==> config.mk <==
export PLATFORM = asap7
export DESIGN_NAME = hazard_ctrl
export DESIGN_NICKNAME = d
export VERILOG_FILES = /design/src/rtl/hazard_ctrl_pkg.sv /design/src/rtl/hazard_perf_counters.sv /design/src/rtl/hazard_ctrl.sv
export SDC_FILE = /design/constraint.sdc
export NUM_CORES = 1
export LEC_CHECK = 0
export BUFFER_PORTS_ARGS = -buffer_cell BUFx2_ASAP7_75t_R
export CORE_UTILIZATION = 55
export CORNER = WC
export CTS_CLUSTER_DIAMETER = 10
export CTS_CLUSTER_SIZE = 20
export DETAILED_ROUTE_END_ITERATION = 7
export PLACE_DENSITY_LB_ADDON = 0.1
export SKIP_CTS_REPAIR_TIMING = 1
export SYNTH_ARGS = -nofsm -noshare
export SYNTH_HDL_FRONTEND = slang
export SYNTH_SLANG_ARGS = --single-unit
==> constraint.sdc <==
# times in ps, capacitances in fF
create_clock -name clk -period 630 [get_ports clk]
set_input_delay 94.5 -clock clk [delete_from_list [all_inputs] [get_ports clk]]
set_output_delay 94.5 -clock clk [all_outputs]
set_load 1 [all_outputs]
==> src/rtl/hazard_ctrl_pkg.sv <==
// Shared types and constants for the pipeline hazard controller: FSM encoding,
// the bundle of pipeline-register controls and its canned NOP-bubble patterns.
package hazard_ctrl_pkg;

  localparam int CNT_W_DEFAULT = 32;

  typedef enum logic {
    RUN      = 1'b0,
    MDU_BUSY = 1'b1
  } state_e;

  typedef struct packed {
    logic pc_write;
    logic if_id_write;
    logic id_ex_write;
    logic ex_mem_write;
    logic if_id_flush;
    logic id_ex_flush;
    logic ex_mem_bubble;
    logic mem_wb_bubble;
    logic mdu_start;
  } pipe_ctrl_t;

  // Free-running pipeline: every register loads, nothing is squashed.
  localparam pipe_ctrl_t CTRL_DEFAULT = '{
    pc_write: 1'b1, if_id_write: 1'b1, id_ex_write: 1'b1, ex_mem_write: 1'b1,
    if_id_flush: 1'b0, id_ex_flush: 1'b0, ex_mem_bubble: 1'b0,
    mem_wb_bubble: 1'b0, mdu_start: 1'b0
  };

  // Data-memory wait: everything frozen, WB receives a NOP bubble.
  localparam pipe_ctrl_t CTRL_MEM_FREEZE = '{
    pc_write: 1'b0, if_id_write: 1'b0, id_ex_write: 1'b0, ex_mem_write: 1'b0,
    if_id_flush: 1'b0, id_ex_flush: 1'b0, ex_mem_bubble: 1'b0,
    mem_wb_bubble: 1'b1, mdu_start: 1'b0
  };

  // MUL/DIV occupying EX: front end frozen, MEM receives a NOP bubble.
  localparam pipe_ctrl_t CTRL_MDU_STALL = '{
    pc_write: 1'b0, if_id_write: 1'b0, id_ex_write: 1'b0, ex_mem_write: 1'b1,
    if_id_flush: 1'b0, id_ex_flush: 1'b0, ex_mem_bubble: 1'b1,
    mem_wb_bubble: 1'b0, mdu_start: 1'b0
  };

  // A load in EX feeding a source the ID instruction really reads; x0 never hazards.
  function automatic logic load_use_hit(
    input logic       ex_mem_read,
    input logic [4:0] ex_rd,
    input logic [4:0] rs1,
    input logic       uses_rs1,
    input logic [4:0] rs2,
    input logic       uses_rs2
  );
    return ex_mem_read && (ex_rd != 5'd0) &&
           ((uses_rs1 && (rs1 == ex_rd)) || (uses_rs2 && (rs2 == ex_rd)));
  endfunction

endpackage

==> src/rtl/hazard_perf_counters.sv <==
// Stall and flush performance counters: wrapping, with increment enables and a
// synchronous clear that dominates.
module hazard_perf_counters #(
  parameter int CNT_W = 32
) (
  input  logic             clk,
  input  logic             i_clr,
  input  logic             i_stall_inc,
  input  logic             i_flush_inc,
  output logic [CNT_W-1:0] o_stall_cycles,
  output logic [CNT_W-1:0] o_flush_count
);

  logic [CNT_W-1:0] r_stall_cnt;
  logic [CNT_W-1:0] r_flush_cnt;

  // NOTE: sequential state uses non-blocking assignments so every register
  // samples pre-edge values regardless of process ordering.
  always_ff @(posedge clk) begin
    if (i_clr) begin
      r_stall_cnt <= '0;
      r_flush_cnt <= '0;
    end else begin
      if (i_stall_inc) r_stall_cnt <= r_stall_cnt + 1'b1;
      if (i_flush_inc) r_flush_cnt <= r_flush_cnt + 1'b1;
    end
  end

  assign o_stall_cycles = r_stall_cnt;
  assign o_flush_count  = r_flush_cnt;

endmodule

==> src/rtl/hazard_ctrl.sv <==
// In-order pipeline hazard controller: load-use interlock, EX branch flush,
// MUL/DIV start/done handshake and data-memory freeze, with perf counters.
module hazard_ctrl
  import hazard_ctrl_pkg::*;
#(
  parameter int CNT_W = CNT_W_DEFAULT
) (
  input  logic             clk,
  input  logic             rst,
  input  logic [4:0]       ID_rs1,
  input  logic [4:0]       ID_rs2,
  input  logic             ID_uses_rs1,
  input  logic             ID_uses_rs2,
  input  logic             ID_EX_MemRead,
  input  logic [4:0]       ID_EX_rd,
  input  logic             ID_EX_is_mdu,
  input  logic             mdu_done,
  input  logic             EX_branch_taken,
  input  logic             dmem_req,
  input  logic             dmem_ready,
  output logic             PC_Write,
  output logic             IF_ID_Write,
  output logic             ID_EX_Write,
  output logic             EX_MEM_Write,
  output logic             IF_ID_Flush,
  output logic             ID_EX_Flush,
  output logic             EX_MEM_Bubble,
  output logic             MEM_WB_Bubble,
  output logic             mdu_start,
  output logic [CNT_W-1:0] stall_cycles,
  output logic [CNT_W-1:0] flush_count
);

  state_e     r_state;
  state_e     w_next_state;
  logic       r_done_pend;
  logic       w_next_done_pend;
  logic       w_mem_wait;
  logic       w_load_use;
  logic       w_mdu_release;
  logic       w_flush_inc;
  logic       w_stall_inc;
  pipe_ctrl_t w_ctrl;

  assign w_mem_wait    = dmem_req && !dmem_ready;
  assign w_load_use    = load_use_hit(ID_EX_MemRead, ID_EX_rd, ID_rs1, ID_uses_rs1,
                                      ID_rs2, ID_uses_rs2);
  assign w_mdu_release = (r_state == MDU_BUSY) && (mdu_done || r_done_pend);

  always_ff @(posedge clk) begin
    if (rst) begin
      r_state     <= RUN;
      r_done_pend <= 1'b0;
    end else begin
      r_state     <= w_next_state;
      r_done_pend <= w_next_done_pend;
    end
  end

  // A done pulse only matters while an operation is outstanding, so a stray
  // pulse after a reset-abandoned operation cannot latch into done_pend.
  always_comb begin
    // NOTE: defaults first so every path assigns every variable (no latches).
    w_next_state     = r_state;
    w_next_done_pend = r_done_pend;
    if (w_mem_wait) begin
      if ((r_state == MDU_BUSY) && mdu_done) w_next_done_pend = 1'b1;
    end else if (r_state == MDU_BUSY) begin
      if (w_mdu_release) begin
        w_next_state     = RUN;
        w_next_done_pend = 1'b0;
      end
    end else if (ID_EX_is_mdu) begin
      w_next_state = MDU_BUSY;
    end
  end

  always_comb begin
    w_ctrl      = CTRL_DEFAULT;
    w_flush_inc = 1'b0;
    if (!rst) begin
      if (w_mem_wait) begin
        w_ctrl = CTRL_MEM_FREEZE;
      end else if (r_state == MDU_BUSY) begin
        if (!w_mdu_release) w_ctrl = CTRL_MDU_STALL;
      end else if (ID_EX_is_mdu) begin
        w_ctrl           = CTRL_MDU_STALL;
        w_ctrl.mdu_start = 1'b1;
      end else if (EX_branch_taken) begin
        w_ctrl.if_id_flush = 1'b1;
        w_ctrl.id_ex_flush = 1'b1;
        w_flush_inc        = 1'b1;
      end else if (w_load_use) begin
        w_ctrl.pc_write    = 1'b0;
        w_ctrl.if_id_write = 1'b0;
        w_ctrl.id_ex_flush = 1'b1;
      end
    end
  end

  assign w_stall_inc = !rst && !w_ctrl.pc_write;

  assign PC_Write      = w_ctrl.pc_write;
  assign IF_ID_Write   = w_ctrl.if_id_write;
  assign ID_EX_Write   = w_ctrl.id_ex_write;
  assign EX_MEM_Write  = w_ctrl.ex_mem_write;
  assign IF_ID_Flush   = w_ctrl.if_id_flush;
  assign ID_EX_Flush   = w_ctrl.id_ex_flush;
  assign EX_MEM_Bubble = w_ctrl.ex_mem_bubble;
  assign MEM_WB_Bubble = w_ctrl.mem_wb_bubble;
  assign mdu_start     = w_ctrl.mdu_start;

  hazard_perf_counters #(
    .CNT_W (CNT_W)
  ) u_perf (
    .clk            (clk),
    .i_clr          (rst),
    .i_stall_inc    (w_stall_inc),
    .i_flush_inc    (w_flush_inc),
    .o_stall_cycles (stall_cycles),
    .o_flush_count  (flush_count)
  );

endmodule

; ---- Word-level counts from Yosys, hierarchy flattened
; Index checks and enable logic that the tools add are counted.
[totals]
wordCells = 50
ff_bits = 66
[op_classes]
muxes = 24
n_eq_ne = 3
add_sub_neg = 2
reduce_logical = 17
[ops]
columns = operator, n
row1 = "32-bit by 1-bit adder with 32-bit output, second input constant", 2
row2 = 9-bit 2-to-1 mux, 4
row3 = 1-bit 2-to-1 mux, 14
row4 = 5-bit == test, 2
row5 = 2-bit 2-to-1 mux, 5
row6 = 1-bit logical AND, 8
row7 = 5-bit nonzero test, 1
row8 = 2-bit nonzero test, 2
row9 = 1-bit logical NOT, 3
row10 = 3-bit 2-to-1 mux, 1
row11 = 3-bit AND reduction, 1
row12 = 1-bit logical OR, 2
row13 = "2-bit by 1-bit != test with 1-bit output, second input constant", 1

; ---- Logic depth before layout (Yosys ltp)
; Gate-level depths: netlist of the first run.
[depth]
word_depth = 12
ltp_mapped = 8

; ---- By module
; From an unflattened synthesis of the first run, not the netlist that was laid out.
[hier_totals]
hier_cells = 423
area_unflattened_um2 = 53.246
[by_module_without_submodules]
columns = module, n_inst, seq_area_each_um2, area_per_inst_um2, cells_each
row1 = hazard_perf_counters, 1, 18.662, 47.370, 374
row2 = hazard_ctrl, 1, 0.583, 5.876, 49

; ---- Least setup slack after synthesis of the first run
; No wires, ideal clock.
[synth_timing]
path_type = flip-flop to flip-flop
startpoint = reg u_perf.r_flush_cnt[7], in the netlist u_perf.o_flush_count[7]
endpoint = reg u_perf.r_flush_cnt[29], in the netlist u_perf.o_flush_count[29]
path_stages_with_launch = 8
arrival_time_ps = 510.6
setup_ps = 30.0
period_less_slack_ps = 540.6
required_ps = 600.0
setup_slack_ps = 89.4
cell_sequence = DFFHQNx1 -> OR4x1 -> OR5x1 -> OR4x1 -> BUFx3 -> OR4x1 -> OR5x1 -> OAI21x1
[synth_via]
elab_chain_len = 1
[synth_lines]
columns = item, line
row1 = from (decl), hazard_perf_counters.sv:15  ; logic [CNT_W-1:0] r_flush_cnt;
row2 = from (signal assigned), hazard_perf_counters.sv:25  ; if (i_flush_inc) r_flush_cnt <= r_flush_cnt + 1'b1;
row3 = 32-bit by 1-bit adder with 32-bit output, hazard_perf_counters.sv:25
; Every way passes these cells.
; A chain may end at the register's enable or synchronous reset.

; ---- Worst setup path after layout of the first run
[layout_timing]
startpoint = reg u_perf.r_flush_cnt[5], in the netlist u_perf.o_flush_count[5]
endpoint = reg u_perf.r_flush_cnt[29], in the netlist u_perf.o_flush_count[29]
; Same word-level chain as after synthesis.

==> metrics.cfg, run 1 <==
[status]
outcome = finished clean

[setup_path]
cp_data_required_time_ps = 702
r2r_end = u_perf.o_flush_count[29]
end_kind = flip-flop
arrival_ps = 649
worstPathMaxFanout = 9
worstSetupStartpointType = flip-flop
r2r_cells = 6
rrSetupSlack_ps = 53
r2r_start = u_perf.o_flush_count[5]
critical_path_class = flip-flop to flip-flop

[floorplan]
core_area_um2 = 96.1
die-area_um2 = 143
die_h_um = 11.9
rows = 36
initial_utilization = 0.566
ios = 98
die_x_um = 11.9

[route]
drc_errors = 0
first_pass_iters = 3
dr_total_vias = 4103
wl_per_cell_um = 1.72
drt_iter0_markers = 107
vias_per_cell = 6.76
ant_nets = 0
drt-total-wl_mm = 1.04

[worst_hold_path]
worstHoldPathCells = 3
hold_path_class = input port to flip-flop
min_from = dmem_req
hold_end = r_state

[synthesis]
ys_seq_area_frac = 0.354
ys_seq_elements = 66
syn_inst = 440
synth_nets = 465
syn_area_per_cell_um2 = 0.124
syn_area_um2 = 54.4
yosysWarnings = 1
ys_types = 31

[timing]
hold_ws_ps = 50.6
worst_slew_pin_slew_ps = 193
slew_headroom = 0.398
finalSetupTns_ps = 0
finalCritPeriodShare = 0.916
setup_violations = 0
clock_skew_ps = 9.83
rsz0062_at_grt = false
finalCriticalPeriod_ps = 577
slew_violations = 0
hold_viol = 0
max_freq_ghz = 1.73

[global_routing]
grt_overflow_total = 0
grt_pass1_vias = 4069
m4_usage = 0.0316
grt_pass1_wl_mm = 1.71
grt_max_degree = 53
grt_usage = 0.0925
top_usage_layer = M2
m2_usage = 0.199
use_m3 = 0.182

[place]
io_buffers = 97
place_hpwl_um = 793
gp_congestion = 0.524
detailed_place.area_um2 = 62.1

[clocking]
clkLatencyLatePin_ps = 94
h-tree-depth = 3
cts_sinks = 66
cts_buffer_depth = 2
cts_inserted_buffers = 9
cts_tree = built
clk_pin_slew_ps = 50
root_buffer = BUFx2

[power_and_ir_drop]
p_int_uw = 136
p_per_area_nw_per_um2 = 2830
switching_share = 0.240
p_seq_frac = 0.546
peakVddDrop_mv = 1.12
clockPowerShare = 0.355
power_frac_comb = 0.099
netSwitchingPower_uw = 43.2
p_leak_nw = 869

[cells_and_area]
final_cell_area_um2 = 63.7
area_delta_synth_final_pct = 17.1
nFillCells = 540
antennaDiodeCount = 0
nets = 555
final_util = 0.663
layout-drive-gt1-share = 0.393

[job]
cap_violations = 0

[how the worst max path moves through the flow]
stage,depth (start not counted),startpoint,slack (ps),to
final,6,u_perf.o_flush_count[5],53,u_perf.o_flush_count[29]
after global routing,6,u_perf.o_flush_count[5],39,u_perf.o_flush_count[29]
after CTS,6,u_perf.o_flush_count[5],55,u_perf.o_flush_count[29]
after detailed placement,6,u_perf.o_flush_count[5],63,u_perf.o_flush_count[29]
after global placement,6,u_perf.o_stall_cycles[3],71,u_perf.o_stall_cycles[28]
after floorplan,7,u_perf.o_flush_count[7],89,u_perf.o_flush_count[29]
[placed cells by master, fill, tap and decap left out, drive strengths merged, types with 10 or more instances in the layout]
master | Yosys | final
NOR2 | 11 | 11
DFFHQN | 66 | 66
XNOR2 | 29 | 29
INV | 74 | 74
OA21 | 10 | 10
OR2 | 11 | 11
AO21 | 11 | 11
OR3 | 43 | 43
OR4 | 31 | 31
BUF | 24 | 119
AND2 | 22 | 22
OAI21 | 24 | 24
OR5 | 14 | 14
AND3 | 26 | 26
AOI21 | 16 | 16
[power groups by stage]
stage               registers [mW]  logic (mW)  clock network [mW]
floorplan                    0.103      0.0136                   0
global placement             0.103      0.0178                   0
detailed placement           0.103      0.0180                   0
CTS                         0.0984      0.0180              0.0643
global route                0.0985      0.0188              0.0677
finish                      0.0984      0.0178              0.0639
[critical path, cell delays in order, from the launching register on]
cell and delay (ps):
DFFHQNx1 110, OR4x1 83, OR5x1 79, OR4x1 98, OR4x1 84, OR5x1 84
OAI21x1 16
[metal layers]
metal	up-vias	wire, µm	share of wire
M7	-	0	0
M6	0	0	0
M5	0	59	0.057
M4	69	102	0.098
M3	236	496	0.48
M2	2125	384	0.37
M1	1673	-	-
[state kept, by name (all words and copies together) (netlist names)]
name and count:
u_perf.o_flush_count 32, r_state 1, r_done_pend 1, u_perf.o_stall_cycles 32
[cell type report]
| type | instances | area, µm² | share of cell area |
|---|---|---|---|
| Multi-Input combinational cell | 276 | 29.9 | 0.470 |
| Tap cell | 72 | 2.10 | 0.0330 |
| Timing Repair Buffer | 103 | 7.60 | 0.119 |
| Clock buffer | 16 | 1.56 | 0.0245 |
| Inverter | 74 | 3.27 | 0.0513 |
| Sequential cell | 66 | 19.2 | 0.302 |
[synthesized netlist by cell type (all sizes together)]
cell / instances / area share
OR3: 43 / 0.069
AND4: 3 / 0.0056
AO22: 1 / 0.0024
NOR2: 11 / 0.018
AO31: 1 / 0.0043
OAI21: 24 / 0.051
NAND2: 9 / 0.014
AO211: 1 / 0.0043
OR2: 11 / 0.020
BUF: 24 / 0.036
XNOR2: 29 / 0.086
NOR3: 4 / 0.012
AND2: 22 / 0.035
OA211: 5 / 0.011
OA21: 10 / 0.019
AO21: 11 / 0.018
INV: 74 / 0.060
OR5: 14 / 0.031
AOI211: 3 / 0.0097
OR4: 31 / 0.060
OA31: 1 / 0.0040
AOI21: 16 / 0.034
DFFHQN: 66 / 0.35
AND3: 26 / 0.042
[through the flow]
step,std cells,total power [mW],setup WS (ps)
floorplan,440,0.116,89.4
global placement,591,0.121,71.3
detailed placement,591,0.121,63.0
CTS,607,0.181,55.0
global route,607,0.185,38.9
finish,607,0.180,52.9
[cells by family after synthesis]
logic type / share of synthesized area
flops: 0.354
compound gates: 0.158
simple gates: 0.307
xor+xnor: 0.0855
buf+inv: 0.0963
No activity file was read; power rests on OpenSTA's default activity.
==> inputs of run 2 (changes only) <==
- SYNTH_HIERARCHICAL: default -> 1
- SYNTH_MINIMUM_KEEP_SIZE: default -> 0
==> metrics.cfg, run 2 <==
[floorplan]
die_h_um = 11.8
ios = 98
core_area_um2 = 95.0
die-area_um2 = 140
die_x_um = 11.8
rows = 36
initial_utilization = 0.560

[setup_path]
r2r_start = r_state
r2r_cells = 9
critical_path_class = flip-flop to flip-flop
crit_path_start = r_state
arrival_ps = 649
worstPathMaxFanout = 7
cp_data_required_time_ps = 703
end_kind = flip-flop
worstSetupStartpointType = flip-flop

[synthesis]
yosys.cell_count.top_type = INVx1
syn_area_um2 = 53.2
yosysWarnings = 33
ys_seq_elements = 66
syn_inst = 423
netlist.area_leader.share = 0.361
syn_area_per_cell_um2 = 0.126
async_flop_share = 0
ys_types = 33
synth_nets = 448
ys_seq_area_frac = 0.361
synth_top_cell_by_area = DFFHQNx1
synth_common_cells = INVx1, DFFHQNx1, OR3x1
synth_ff_type = DFFHQNx1
synth_area_leaders = DFFHQNx1, XNOR2x2, INVx1

[clocking]
cts_buffer_depth = 2
cts_inserted_buffers = 9
cts_tree = built
cts_sinks = 66
h-tree-depth = 3
root_buffer = BUFx2
clkLatencyLatePin_ps = 95
clk_pin_slew_ps = 49

[power_and_ir_drop]
p_per_area_nw_per_um2 = 2820
peakVddDrop_mv = 1.66
p_leak_nw = 898
totalPowerFinal_uw = 176

[global_routing]
grt_usage = 0.0894
grt_pass1_vias = 3841
grt_overflow_total = 0
grt_pass1_wl_mm = 1.63
grt_max_degree = 39

[route]
first_pass_iters = 4
dr_wl_m3_um = 479
wl_m4_um = 90
drc_errors = 0
dr_total_vias = 3866
ant_nets = 0
wl_per_cell_um = 1.69
drt-total-wl_um = 996
vias_per_cell = 6.55
drt_iter0_markers = 95
wl_m2_um = 362

[timing]
hold_viol = 0
rsz0062_at_grt = false
worst_slew_pin_slew_ps = 197
finalSetupTns_ps = 0
finalCriticalPeriod_ps = 576
finalCritPeriodShare = 0.914
clock_skew_ps = 10.2
slew_violations = 0
setup_violations = 0
slew_headroom = 0.385
max_freq_ghz = 1.74

[cells_and_area]
multi_input_comb_area_um2 = 28.9
final_util = 0.657
final_cell_mix = BUFx2, INVx1, DFFHQNx1, OR3x1, XNOR2x2
nets = 540
layout-drive-gt1-share = 0.429
antennaDiodeCount = 0
area_delta_synth_final_pct = 17.2
seqCellArea_um2 = 19.2
nFillCells = 559
final_common_cell = BUFx2

[place]
io_buffers = 97
gp_congestion = 0.537
place_hpwl_um = 769

[job]
cap_violations = 0

[status]
outcome = finished clean

[worst_hold_path]
worstHoldPathCells = 2
min_from = rst
hold_path_class = input port to flip-flop

[run 2: cell count changes after synthesis, sizes merged, moves of 5 or more]
cell | previous run | this run
OR5 | 14 | 9
XNOR2 | 29 | 46
OR2 | 11 | 20
AO21 | 11 | 6
OA21 | 10 | 1
BUF | 24 | 18
OR4 | 31 | 38
OR3 | 43 | 37
AOI21 | 16 | 2
AND2 | 22 | 36
NOR2 | 11 | 2
[run 2: cell families after synthesis]
kind of cell / share of synthesized area
buffers and inverters: 0.0961
AO/OA/AOI/OAI: 0.0772
flip-flops: 0.361
AND/OR/NAND/NOR: 0.324
XOR/XNOR: 0.142
[run 2: cell type report]
cell class / instances / share of cell area
sequential: 66 / 0.308
inverter: 76 / 0.0554
clock buffer: 13 / 0.0224
tap: 72 / 0.0336
timing repair buffer: 99 / 0.116
multi-input combinational: 263 / 0.463
clock inverter: 1 / 0.00117
[run 2: report_power, final]
group / switching, mW / internal, mW / leakage, nW
logic: 0.00612 / 0.00710 / 708
registers: 0.000704 / 0.0976 / 166
clock network: 0.0334 / 0.0298 / 24.2
[run 2: worst max-delay path, stage by stage (launching register included)]
cell      delay (ps)
DFFHQNx1         123
NAND2x1           31
OA31x2            50
AOI21x1           31
AO21x1            43
INVx1             34
OR3x1             74
OR4x1             93
OAI21x1           30
AND3x2            44
[run 2: through the flow]
step	hold slack [ps]	instance area, µm²	worst slack [ps]	instances
after global placement	101	60.9	24.2	576
after detailed placement	103	60.9	18.6	576
after global routing	16.6	62.4	36.3	590
final	25.4	62.4	54.3	590
after floorplan	89.3	53.2	81.4	423
after CTS	22.6	62.4	58.6	590
[run 2: path summary, 6_finish.rpt]
check | to | slack, ps
worst max-delay path | u_perf/o_stall_cycles[26] | 54
worst min register to register | u_perf/o_flush_count[3] | 99
worst min-delay path | u_perf/o_stall_cycles[8] | 25
worst max register to register | u_perf/o_stall_cycles[26] | 54
[run 2: per-layer routing]
metal | part of all wire | vias up | global-route usage
M7 | 0 | - | 0
M5 | 0.063 | 2 | 0.0428
M3 | 0.48 | 214 | 0.177
M4 | 0.090 | 66 | 0.0404
M6 | 0 | 0 | 0
M2 | 0.36 | 2021 | 0.180
M1 | - | 1563 | -
